<file path="config.mk">
export PLATFORM = ihp-sg13g2
export DESIGN_NAME = lcd_blit_engine
export DESIGN_NICKNAME = d
export VERILOG_FILES = /design/src/rtl/lcd_blit_engine.sv
export SDC_FILE = /design/constraint.sdc
export NUM_CORES = 1
export LEC_CHECK = 0
export ABC_CLOCK_PERIOD_IN_PS = 5300
export BUFFER_PORTS_ARGS = -buffer_cell sg13g2_buf_1
export CAP_MARGIN = 25
export CORE_UTILIZATION = 50
export DETAILED_ROUTE_END_ITERATION = 8
export GPL_ROUTABILITY_DRIVEN = 0
export PLACE_DENSITY = 0.77
export SLEW_MARGIN = 10
export SYNTH_ARGS = -nofsm -noshare
export SYNTH_HDL_FRONTEND = slang
export SYNTH_SLANG_ARGS = --single-unit
</file>
<file path="constraint.sdc">
create_clock -name clk -period 5.3 [get_ports clk]
set_clock_uncertainty 0.15 [all_clocks]
set_input_delay 0.795 -clock clk [delete_from_list [all_inputs] [get_ports clk]]
set_output_delay 0.795 -clock clk [all_outputs]
set_load 0.02 [all_outputs]
</file>
<file path="src/rtl/lcd_blit_engine.sv">
// Sprite blitter: pops 3-word descriptors, fetches pixels over AHB-Lite,
// and pushes LCD window/command/data words into the LCD write FIFO.
module lcd_blit_engine #(
  parameter int          DIM_W     = 8,
  parameter logic [15:0] KEY_COLOR = 16'hF81F
) (
  input  logic        clk,
  input  logic        rst_n,
  input  logic        rempty,
  input  logic [31:0] rdata,
  output logic        rinc,
  input  logic        wfull,
  output logic        winc,
  output logic [16:0] wdata,
  output logic [31:0] HADDR,
  output logic [1:0]  HTRANS,
  output logic        HWRITE,
  input  logic        HREADY,
  input  logic [31:0] HRDATA,
  output logic        busy,
  output logic        done
);

  typedef enum logic [3:0] {
    S_IDLE, S_LD0, S_LD1, S_LD2,
    S_HDR, S_FA, S_FD, S_PX, S_DONE
  } state_t;

  state_t           state;
  logic [15:0]      x0, y0;
  logic             keyed;
  logic [DIM_W-1:0] wend, hend;
  logic [DIM_W-1:0] col, row;
  logic [31:0]      addr;
  logic [15:0]      pix;
  logic [3:0]       hidx;

  logic        ld;
  logic        emit;
  logic        last;
  logic        skip;
  logic        adv;
  logic [15:0] sel;
  logic [15:0] cx, cy;
  logic [15:0] xs, xe, ys, ye;
  logic [16:0] hword;

  assign ld   = (state == S_LD0) || (state == S_LD1) ||
                (state == S_LD2);
  assign emit = (state == S_HDR) || (state == S_PX);

  assign rinc   = ld & !rempty;
  assign winc   = emit & !wfull;
  assign HTRANS = (state == S_FA) ? 2'b10 : 2'b00;
  assign HADDR  = addr;
  assign HWRITE = 1'b0;
  assign done   = (state == S_DONE);
  assign busy   = ((state != S_IDLE) && (state != S_LD0)) ||
                  ((state == S_LD0) && !rempty);

  assign sel  = addr[1] ? HRDATA[31:16] : HRDATA[15:0];
  assign last = (col == wend) && (row == hend);
  assign skip = keyed && (sel == KEY_COLOR);
  assign adv  = ((state == S_PX) && !wfull) ||
                ((state == S_FD) && HREADY && skip);

  // Keyed mode draws a 1x1 window at the current pixel
  assign cx = x0 + 16'(col);
  assign cy = y0 + 16'(row);
  assign xs = keyed ? cx : x0;
  assign ys = keyed ? cy : y0;
  assign xe = keyed ? cx : x0 + 16'(wend);
  assign ye = keyed ? cy : y0 + 16'(hend);

  always_comb begin
    hword = {1'b0, 16'h002C};
    case (hidx)
      4'd0:    hword = {1'b0, 16'h002A};
      4'd1:    hword = {1'b1, 8'h00, xs[15:8]};
      4'd2:    hword = {1'b1, 8'h00, xs[7:0]};
      4'd3:    hword = {1'b1, 8'h00, xe[15:8]};
      4'd4:    hword = {1'b1, 8'h00, xe[7:0]};
      4'd5:    hword = {1'b0, 16'h002B};
      4'd6:    hword = {1'b1, 8'h00, ys[15:8]};
      4'd7:    hword = {1'b1, 8'h00, ys[7:0]};
      4'd8:    hword = {1'b1, 8'h00, ye[15:8]};
      4'd9:    hword = {1'b1, 8'h00, ye[7:0]};
      default: hword = {1'b0, 16'h002C};
    endcase
  end

  always_comb begin
    wdata = '0;
    if (state == S_HDR)
      wdata = hword;
    else if (state == S_PX)
      wdata = {1'b1, pix};
  end

  always_ff @(posedge clk or negedge rst_n) begin
    if (!rst_n) begin
      state <= S_IDLE;
      x0    <= '0;
      y0    <= '0;
      keyed <= 1'b0;
      wend  <= '0;
      hend  <= '0;
      col   <= '0;
      row   <= '0;
      addr  <= '0;
      pix   <= '0;
      hidx  <= '0;
    end else begin
      case (state)
        S_IDLE: state <= S_LD0;
        S_LD0: if (!rempty) begin
          x0    <= rdata[31:16];
          y0    <= rdata[15:0];
          state <= S_LD1;
        end
        S_LD1: if (!rempty) begin
          keyed <= rdata[31];
          wend  <= rdata[16 +: DIM_W];
          hend  <= rdata[DIM_W-1:0];
          state <= S_LD2;
        end
        S_LD2: if (!rempty) begin
          addr  <= rdata;
          col   <= '0;
          row   <= '0;
          hidx  <= '0;
          state <= keyed ? S_FA : S_HDR;
        end
        S_HDR: if (!wfull) begin
          if (hidx == 4'd10) begin
            hidx  <= '0;
            state <= keyed ? S_PX : S_FA;
          end else begin
            hidx <= hidx + 4'd1;
          end
        end
        S_FA: if (HREADY) state <= S_FD;
        S_FD: if (HREADY) begin
          pix <= sel;
          if (skip)
            state <= last ? S_DONE : S_FA;
          else
            state <= keyed ? S_HDR : S_PX;
        end
        S_PX: if (!wfull) state <= last ? S_DONE : S_FA;
        S_DONE: begin
          col   <= '0;
          row   <= '0;
          state <= S_IDLE;
        end
        default: state <= S_IDLE;
      endcase
      // Pixel advance; counters freeze on the last pixel
      if (adv) begin
        addr <= addr + 32'd2;
        if (!last) begin
          if (col == wend) begin
            col <= '0;
            row <= row + DIM_W'(1);
          end else begin
            col <= col + DIM_W'(1);
          end
        end
      end
    end
  end

endmodule

</file>
# After elaboration in Yosys (flattened, before gate mapping)
# Index checks and enable logic that the tools add are counted.
[op_classes] n_addsub=8 bitwise_logic=3 n_eq_ne=31 n_reduce_logical=25 mux=40
[op_table] cell="$pmux 17 s10" count=1
[op_table] cell="$mux 32" count=3
[op_table] cell="$mux 16" count=5
[op_table] cell="$add 16x8->16" count=4
[op_table] cell="$mux 8" count=8
[op_table] cell="$mux 4" count=13
[op_table] cell="$mux 17" count=2
[op_table] cell="$add 32x2->32 const B" count=1
[op_table] cell="$eq 4x3->1 const B" count=8
[op_table] cell="$pmux 4 s8" count=1
[op_table] cell="$pmux 8 s2" count=2
[op_table] cell="$add 8x1->8 const B" count=2
[op_table] cell="$eq 16x16->1 const B" count=1
[op_table] cell="$eq 4x2->1 const B" count=4
[op_table] cell="$eq 4x4->1 const B" count=4
[op_table] cell="$eq 8x8->1" count=2
[op_table] cell="$ne 2x2->1 const B" count=7
[op_table] cell="$eq 4x1->1 const B" count=2
[op_table] cell="$logic_not 4->1" count=2
[op_table] cell="$pmux 4 s2" count=1
[op_table] cell="$reduce_and 2->1" count=4
[op_table] cell="$reduce_and 8->1" count=1
[op_table] cell="$logic_and 1x1->1" count=7
[op_table] cell="$mux 2" count=3
[op_table] cell="11 further kinds" count=19
[totals] regBits=121 elab_cells=118

# Longest topological paths before layout
# Gate-level depths: netlist of the first run.
[depth] ltp_word=7 ltp_mapped=14

# Worst setup path after synthesis of the first run
# Ideal clock, no wire load.
[synth_timing] path_kind="register to output" from="register y0[0]" to="output port wdata[4]" t_arrival_ps=1742 path_stages_with_launch=13 n_path_buf=2 required_time_ps=4355 setup_slack_ps=2613 cell_sequence="dfrbpq_1 buf_16 nand3_1 a221oi_1 o21ai_1 a22oi_1 a221oi_1 or3_1 buf_2 a21oi_1 xnor2_1 nand2b_1 nand4_1"
[synth_via] elab_chain_cells=4 elab_cells_between_ends=6 classes_between="add/sub (2); mux (4)"
[synth_rtl] item="start: declaration" line="30" rtl="logic [15:0] x0, y0;"
[synth_rtl] item="start signal: assignment" line="118" rtl="y0 <= rdata[15:0];"
[synth_rtl] item="$add 16x8->16, on equally long branches" line="73, 69"
[synth_rtl] item="$mux 16, on equally long branches" line="73, 71"
[synth_rtl] item="$pmux 17 s10 (*)" line="77" rtl="case (hidx)"
[synth_rtl] item="$mux 17 (*)" line="94" rtl="if (state == S_HDR)"
[synth_rtl] item="end: declaration" line="14" rtl="output logic [16:0] wdata,"
# Every way passes the cells marked *; elsewhere a longest branch is shown, timed or not.

# Worst setup path in the final report of the first run
[layout_timing] from="register y0[3]" to="output port wdata[4]"
# Same word-level chain as after synthesis.

==> results of run 1 <==
[state kept, by name (all words and copies together), names as in the netlist]
name / flops
HADDR: 32
col: 8
hend: 8
hidx: 4
keyed: 1
pix: 16
row: 8
state: 4
wend: 8
x0: 16
y0: 16
[layer usage]
layer / track usage [%] / up-vias / share of wire [%] / wire [um]
Metal1: - / 4624 / - / -
Metal2: 27.7 / 4305 / 50 / 19900
Metal3: 17.2 / 390 / 44 / 17600
Metal4: 0.546 / 0 / 6.3 / 2520
Metal5: 0 / - / 0 / 0
[cell families (layout without fill, tap and decap cells)]
group                  count (synthesis)  after routing  synth area share [%]
AND/OR/NAND/NOR                      480            480                  24.6
buffers and inverters                193            338                  9.76
flip-flops                           121            121                  34.7
AO/OA/AOI/OAI                        304            304                  18.1
other                                  1              2                0.0425
XOR/XNOR                              78             78                  6.62
multiplexers                          58             58                  6.16
[final timing paths]
| check | end | slack (ps) |
|---|---|---|
| worst max register to register | HADDR[31] | 2660 |
| worst min register to register | pix[15] | 140 |
| min in group asynchronous | HADDR[28] | 570 |
| worst min-delay path | pix[15] | 140 |
| worst max-delay path | wdata[4] | 1570 |
| max in group asynchronous | x0[4] | 3220 |
[report_power, final]
part	switching (mW)	internal, mW
registers	0.317	1.75
logic	1.10	0.691
clock network	0.376	0.898
[worst min-delay path: stages, from the launching register on]
cell and delay (ps):
dfrbpq_1 180, nand2_1 40, o21ai_1 40
[final cells by class]
| class | instances | area [um^2] |
|---|---|---|
| repair buffers | 210 | 1520 |
| inverters | 72 | 397 |
| fillers | 1868 | 14500 |
| flip-flops and latches | 121 | 5930 |
| multi-input cells | 920 | 9490 |
| clock inverters | 7 | 38.1 |
| clock buffers | 49 | 1500 |
| tie cells | 2 | 14.5 |
[synth_stat cells (all sizes together)]
cell type  number  area, um^2
a21o           25         318
a21oi          89         829
a221oi         29         421
a22oi          41         445
and2           33         299
and3            5        63.5
and4            3        43.5
buf           121        1270
dfrbpq        121        5930
inv            72         397
mux2           58        1050
nand2         113         827
nand2b         20         181
nand3          43         390
nand3b          3        38.1
nand4          24         261
nor2          111         816
nor2b          35         318
nor3           43         412
nor4           17         218
o21ai         120        1090
or2            15         136
or3             9         114
or4             6        87.1
tielo           1        7.26
xnor2          44         639
xor2           34         494
[metrics by stage]
| step | power (mW) | hold WS [ps] | cells | utilization (%) |
|---|---|---|---|---|
| 6_report | 5.14 | 136 | 1381 | 56.5 |
| 5_1_grt | 5.41 | 148 | 1381 | 56.5 |
| 4_1_cts | 5.12 | 134 | 1381 | 56.5 |
| 3_5_place_dp | 3.83 | 127 | 1325 | 51.9 |
| 3_3_place_gp | 3.78 | 122 | 1325 | 51.9 |
| 2_1_floorplan | 3.44 | 112 | 1236 | - |
==> flow_metrics.tcl, run 1 <==
set metrics [dict create \
    layout-drive-gt1-share_pct 4.78 \
    ant_nets 0 \
    cp_num_buf_inv 2 \
    worst_path_most_repeated_cell "buf_1" \
    final_common_cell "buf_1" \
    grt_max_degree 17 \
    arrival_ps 2790 \
    end_kind "output pin" \
    reg2reg_depth 10 \
    fin_ws_ps 1570 \
    violations "max-fanout violations" \
    crit_path_start_kind "register" \
    ys.warnings.count 1 \
    cap_violations 0 \
    io_pins 125 \
    hp-class "reg -> reg" \
    dpl_cell_area_um2 17400 \
    drt_first_pass_iters 4 \
    p_per_area_nw_per_um2 272 \
    syn_area_um2 17100 \
    start_util_pct 51.1 \
    viasPerCell 6.75 \
    place.port_buffers 122 \
    slew_headroom_pct 73.7 \
    grt_pass1_wl_mm 62.2 \
    dp_slack_ps 1990 \
    finalSetupTns_ps 0 \
    worstMarginPinSlew_ps 659 \
    max_freq_mhz 268 \
    vdd_drop_max_v 0.00848 \
    clkSinkCount 121 \
    most-common-layout-cells "buf_1, dfrbpq_1, o21ai_1" \
    core_um2 33400 \
    tritoncts "done" \
    drv_fanout 1 \
    placementRows 48 \
    hold_path_startpoint "pix[15]" \
    syn_area_per_cell_um2 13.8 \
    drcViolationCount 0 \
    synth-seq-cells 121 \
    hpwl_mm 31.6 \
    fp.dieW_um 220 \
    critical_path_class "reg -> out" \
    critPathMaxStageDelay_ps 350 \
    path_depth 12 \
    post_cts_resize_count 0 \
    synth_cell_type_count 38 \
    grt_pass1_vias 8922 \
    area_growth_pct 10.5 \
    whs_path_depth 2 \
    root_buffer "buf_8" \
    required_ps 4360 \
    wl_per_cell_um 29.0 \
    path_max_fanout 8 \
    p_leak_nw 1010 \
    status "finished with violations" \
    syn_inst 1235 \
    timing.final.crit_period_ps 3730 \
    wirelength_mm 40.1 \
    die_h_um 220 \
    grt_overflow_total 0 \
    fin_nets 1445 \
    die_area_um2 48400 \
    finalSetupViolCount 0 \
    antenna_cells 0 \
    path_cells "buf_1 -> nand2_1 -> a21o_1 -> a221oi_1 -> a21oi_2 -> o21ai_1 -> a22oi_1 -> a21oi_1 -> xnor2_1 -> nand2b_1 -> nand4_1 -> buf_1" \
    design_area_um2 18900 \
    drv_slew 0 \
    finalCritPeriodShare_pct 70.4 \
    reg2reg_from "HADDR[1]" \
    ctsHtreeMaxLevel 5 \
    rsz0062_at_grt "no" \
    cts_buffers 49 \
    n_tap_cell 0 \
    drtIter0Drc 713 \
    cts-hold-fix-buffers 0 \
    num_vias 9319 \
    grt_usage_pct 11.1 \
    crit_family "compound AO/OA/AOI/OAI gates" \
    grt_antenna_before_repair 0 \
    insertion_delay_ps 380 \
    hold_violations 0 \
    clk_path_buf_depth 3 \
    crit_path_start "y0[3]" \
    clk_pin_slew_worst_paths_ps 20 \
    cts_setup_buffers 0 \
    crit_slowest_cell "a22oi_1" \
    synth-seq-area-share_pct 34.7 \
]
No activity file was read; power rests on OpenSTA's default activity.
==> run 2: changes to the inputs <==
Settings changed: ABC_CLOCK_PERIOD_IN_PS 5300 to 3030, PLACE_DENSITY 0.77 to 0.79.
Clock period 5.3 ns to 3.03 ns, I/O delays scaled along.
==> flow_metrics.tcl, run 2 (synthesis gave the netlist of run 1 again) <==
set metrics [dict create \
    drv_slew 0 \
    die_area_um2 48400 \
    worstMarginPinSlew_ps 506 \
    clkSinkCount 121 \
    clk_path_buf_depth 3 \
    io_pins 125 \
    p_per_area_nw_per_um2 472 \
    p_leak_nw 1000 \
    drv_fanout 1 \
    final_common_cell "buf_1" \
    grt_pass1_vias 9178 \
    start_util_pct 51.1 \
    drtIter0Drc 749 \
    vdd_drop_max_v 0.00790 \
    ctsHtreeMaxLevel 5 \
    arrival_ps 2390 \
    wirelength_mm 41.1 \
    most-common-layout-cells "buf_1, o21ai_1, dfrbpq_1, nand2_1, nor2_1" \
    wl_metal2_mm 19.9 \
    cts-hold-fix-buffers 0 \
    grt_overflow_total 0 \
    timing.final.crit_period_ps 3000 \
    clk_pin_slew_worst_paths_ps 20 \
    wl_metal3_mm 17.6 \
    end_kind "output pin" \
    root_buffer "buf_8" \
    cts_buffers 49 \
    fp.dieW_um 220 \
    design_area_um2 19300 \
    antenna_cells 0 \
    path_max_fanout 8 \
    viasPerCell 6.88 \
    hold_violations 0 \
    layout-drive-gt1-share_pct 7.37 \
    die_h_um 220 \
    grt_antenna_before_repair 0 \
    r2r-end "HADDR[31]" \
    grt_max_degree 17 \
    hpwl_mm 31.9 \
    wl_metal4_mm 3.49 \
    drcViolationCount 0 \
    tritoncts "done" \
    ant_nets 0 \
    reg2reg_depth 11 \
    drt_first_pass_iters 5 \
    num_vias 9717 \
    cap_violations 0 \
    fin_nets 1476 \
    hold_end "pix[0]" \
    core_um2 33400 \
    wl_per_cell_um 29.1 \
    nFillCells 1825 \
    status "finished with violations" \
    insertion_delay_ps 370 \
    max_freq_mhz 334 \
    grt_usage_pct 11.0 \
    hp-class "reg -> reg" \
    whs_path_depth 2 \
    ff2ff_setup_slack_ps 480 \
    finalCritPeriodShare_pct 98.9 \
    critical_path_class "reg -> out" \
    reg2reg_from "HADDR[1]" \
    crit_path_start_kind "register" \
    violations "max-fanout violations" \
    rsz0062_at_grt "yes" \
    area_growth_pct 12.6 \
    dpl_cell_area_um2 17400 \
    grt_pass1_wl_mm 62.1 \
    largest_register_ff_count 32 \
    fin_util_pct 57.6 \
    finalSetupViolCount 0 \
    placementRows 48 \
    n_tap_cell 0 \
    place.port_buffers 122 \
    slew_headroom_pct 79.8 \
    hold_path_startpoint "pix[0]" \
    required_ps 2430 \
]
[run 2: cell types whose count changed in the layout (fill, tap and decap cells not counted), sizes merged]
cell,previous run,this run
buf,259,290
[run 2: repair_timing]
action,4_1_cts,5_1_grt
setup buffers,6,19
endpoints found under the setup margin,7,7
pin swaps,5,27
resized for setup,3,31
[run 2: critical path, cell delays in order, from the launching register on]
cell and delay, ps:
dfrbpq_2 230, a22oi_1 120, or2_1 130, a221oi_1 220
a21oi_2 160, o21ai_1 230, a22oi_1 140, buf_4 120
a21oi_1 150, xnor2_1 160, nand2b_1 110, nand4_1 130
buf_2 140
[run 2: cell type report]
cell class | instances | area (um^2) | share of cell area [%]
multi-input cells | 920 | 9560 | 49.6
repair buffers | 241 | 1800 | 9.35
clock buffers | 49 | 1500 | 7.81
flip-flops and latches | 121 | 5950 | 30.9
tie cells | 2 | 14.5 | 0.0754
clock inverters | 7 | 38.1 | 0.198
inverters | 72 | 397 | 2.06
[run 2: how the worst max path moves through the flow]
stage / from / endpoint / slack (ps) / cells past startpoint
floorplan: y0[0] / wdata[4] / 680 / 12
CTS: x0[1] / wdata[6] / 5 / 12
detailed placement: y0[1] / wdata[4] / 300 / 11
global route: y0[1] / wdata[4] / -70 / 12
global placement: y0[1] / wdata[2] / 380 / 11
finish: y0[1] / wdata[4] / 30 / 12
[run 2: layer usage]
layer   part of all wire, %  track usage [%]  vias to the layer above
Metal1                    -                -                     4690
Metal2                   49             27.2                     4472
Metal3                   43             17.1                      553
Metal4                  8.5            0.920                        2
Metal5                0.015                0                        -
[run 2: power by group]
part	internal (mW)	total (mW)	switching (mW)
combinational	1.27	3.23	1.96
clock	1.57	2.22	0.646
sequential	3.07	3.65	0.580
[run 2: metrics by stage]
stage	TNS [ps]	cells	hold slack (ps)	total power, mW	setup WS [ps]
2_1_floorplan	0	1236	112	6.01	683
3_3_place_gp	0	1331	125	6.61	381
3_5_place_dp	0	1331	132	6.69	302
4_1_cts	0	1393	117	8.95	5.32
5_1_grt	-166	1412	131	9.55	-74.2
6_report	0	1412	141	9.10	32.9
==> run 3: changes to the inputs <==
Settings changed: ABC_AREA from default to 1, CORE_MARGIN from default to 20, CTS_CLUSTER_DIAMETER from default to 40, PLACE_DENSITY 0.79 to 0.8.
==> flow_metrics.tcl, run 3 <==
set metrics [dict create \
    netlist_top_cells_area "dfrbpq_1, nand2_1, o21ai_1, a21oi_1, nor2_1" \
    cap_violations 0 \
    synth-compound-area-share_pct 17.3 \
    synth-seq-cells 121 \
    root_buffer "buf_8" \
    cts-hold-fix-buffers 0 \
    grt_overflow_total 0 \
    muxShareOfSynthArea_pct 1.40 \
    ctsHtreeMaxLevel 5 \
    ff2ff_setup_slack_ps 210 \
    fin_ws_ps -103 \
    clk_path_buf_depth 3 \
    largest_register_ff_count 32 \
    finalCritPeriodShare_pct 103 \
    grt_usage_pct 10.9 \
    status "finished with violations" \
    grt_max_degree 17 \
    yosysTopAreaCell "dfrbpq_1" \
    placementRows 45 \
    synth-simple-area-share_pct 30.6 \
    grt_pass1_wl_mm 60.7 \
    wirelength_mm 39.5 \
    vdd_drop_max_v 0.0108 \
    synth_xor_xnor_area_share_pct 3.36 \
    fin_nets 1627 \
    n_tap_cell 0 \
    synth-seq-area-share_pct 38.1 \
    synth_comb_area_leader "simple AND/OR/NAND/NOR gates" \
    synth_ff_type "dfrbpq_1" \
    fp.dieW_um 216 \
    final_cells 1563 \
    violations "max-fanout violations, negative setup slack" \
    hp-class "in -> reg" \
    required_ps 2430 \
    grt_antenna_before_repair 0 \
    end_kind "output pin" \
    layout-drive-gt1-share_pct 9.28 \
    final_common_cell "buf_1" \
    die_h_um 216 \
    die_area_um2 46800 \
    cts_buffers 49 \
    arrival_ps 2530 \
    hold_violations 0 \
    dp.cells 1397 \
    start_util_pct 51.9 \
    clk_pin_slew_worst_paths_ps 20 \
    timing.final.crit_period_ps 3130 \
    multi_input_area_um2 8480 \
    finalSetupViolCount 7 \
    path_max_fanout 2 \
    critPathMaxStageDelay_ps 250 \
    viasPerCell 6.27 \
    synth_cell_type_count 29 \
    num_vias 9796 \
    critical_path_class "reg -> out" \
    crit_path_start_kind "register" \
    ys.warnings.count 1 \
    io_pins 125 \
    slew_headroom_pct 79.4 \
    drtIter0Drc 684 \
    finalSetupTns_ps -430 \
    ant_nets 0 \
    hpwl_mm 28.9 \
    insertion_delay_ps 370 \
    syn_inst 1265 \
    area_growth_pct 23.5 \
    syn_area_per_cell_um2 12.3 \
    antenna_cells 0 \
    synth_most_common_cell "nand2_1" \
    synth_top_cells_by_count "nand2_1, inv_1, o21ai_1" \
    grt_pass1_vias 9254 \
    clkSinkCount 121 \
    cp_num_buf_inv 11 \
    most-common-layout-cells "buf_1, nand2_1, inv_1" \
    path_cells "xnor2_1 -> nor2_2 -> a21oi_2 -> a21oi_2 -> nand2_2 -> buf_1 -> buf_1 -> buf_1 -> buf_1 -> buf_1 -> buf_1 -> buf_1 -> buf_1 -> buf_1 -> buf_1 -> nand3_1 -> nand3_1 -> a21oi_1 -> or4_1 -> nor3_1 -> nand2_1 -> nand2_2 -> nand2_2 -> buf_8" \
    drv_fanout 1 \
    nFillCells 1537 \
    max_freq_mhz 319 \
    place.port_buffers 122 \
    tritoncts "done" \
    register_area_um2 5940 \
    drcViolationCount 0 \
    p_leak_nw 792 \
    worst_path_most_repeated_cell "buf_1" \
    yosysTopAreaCellShare_pct 38.1 \
    p_per_area_nw_per_um2 477 \
    rsz0062_at_grt "yes" \
    wl_per_cell_um 25.3 \
    crit_family "simple AND/OR/NAND/NOR gates" \
    worstMarginPinSlew_ps 517 \
    crit_slowest_cell "or4_1" \
    core_um2 30000 \
    drv_slew 0 \
    syn_area_um2 15600 \
    drt_first_pass_iters 5 \
]
-- run 3: cell count changes in the layout (fill, tap and decap cells not counted), moves of 19 or more --
| cell | before | now |
|---|---|---|
| mux2_1 | 58 | 12 |
| xnor2_1 | 44 | 18 |
| inv_1 | 78 | 169 |
| nand3_1 | 43 | 78 |
| a221oi_1 | 29 | 4 |
| and2_1 | 33 | 5 |
| buf_1 | 227 | 285 |
| nand2_1 | 110 | 228 |
| nor2b_1 | 35 | 16 |
-- run 3: where the power goes --
group / switching, mW / total [mW] / internal (mW)
clock network: 0.627 / 2.20 / 1.57
logic: 2.13 / 3.44 / 1.30
registers: 0.463 / 3.54 / 3.08
-- run 3: path summary, 6_finish.rpt --
check	end	cells after the start	from
setup / recovery	wdata[4]	24	col[1]
hold / removal	x0[11]	3	rdata[27]
setup reg to reg	HADDR[31]	18	HADDR[2]
hold reg to reg	HADDR[0]	2	HADDR[0]
max in group asynchronous	col[7]	4	rst_n
min in group asynchronous	HADDR[4]	2	rst_n
-- run 3: tightest hold or removal path, delay by kind of cell --
| kind | cells | cell delay (ps) |
|---|---|---|
| simple gates | 1 | 60 |
| compound gates | 1 | 30 |
| buf+inv | 1 | 70 |
-- run 3: cell families (layout without fill, tap and decap cells) --
group | count (synthesis) | in the layout
DFF | 121 | 121
and+or+nand+nor | 580 | 580
muxes | 12 | 12
buffers and inverters | 230 | 527
AOI/OAI and AO/OA | 285 | 285
xor gates and xnor gates | 36 | 36
other | 1 | 2
-- run 3: per-layer routing --
layer / global-route usage [%] / vias to the layer above / wire length (um)
Metal5: 0 / - / 33
Metal2: 27.3 / 4442 / 19400
Metal1: - / 4847 / -
Metal4: 0.654 / 4 / 3090
Metal3: 16.8 / 503 / 16900
-- run 3: final cells by class --
class | instances | area share [%]
Clock buffer | 49 | 7.83
Clock inverter | 7 | 0.198
Inverter | 163 | 4.68
Multi-Input combinational cell | 913 | 44.1
Sequential cell | 121 | 30.9
Tie cell | 2 | 0.0755
Timing Repair Buffer | 308 | 12.2
-- run 3: stage by stage --
stage | setup slack (ps) | utilization, % | hold WS [ps] | total power [mW] | cell area (um^2)
after floorplan | 328 | - | 118 | 5.63 | 15600
after CTS | -10.2 | 63.0 | 117 | 8.94 | 18900
after global placement | 161 | 55.0 | 129 | 6.39 | 16500
final | -103 | 64.1 | 140 | 9.18 | 19200
after detailed placement | 20.9 | 55.0 | 141 | 6.48 | 16500
after global routing | -318 | 64.1 | 126 | 9.69 | 19200
-- run 3: timing repair --
item,CTS,global route
resized for setup,44,38
cloned,0,0
setup buffers,93,23
setup endpoints to repair,8,28
pin swaps,19,35
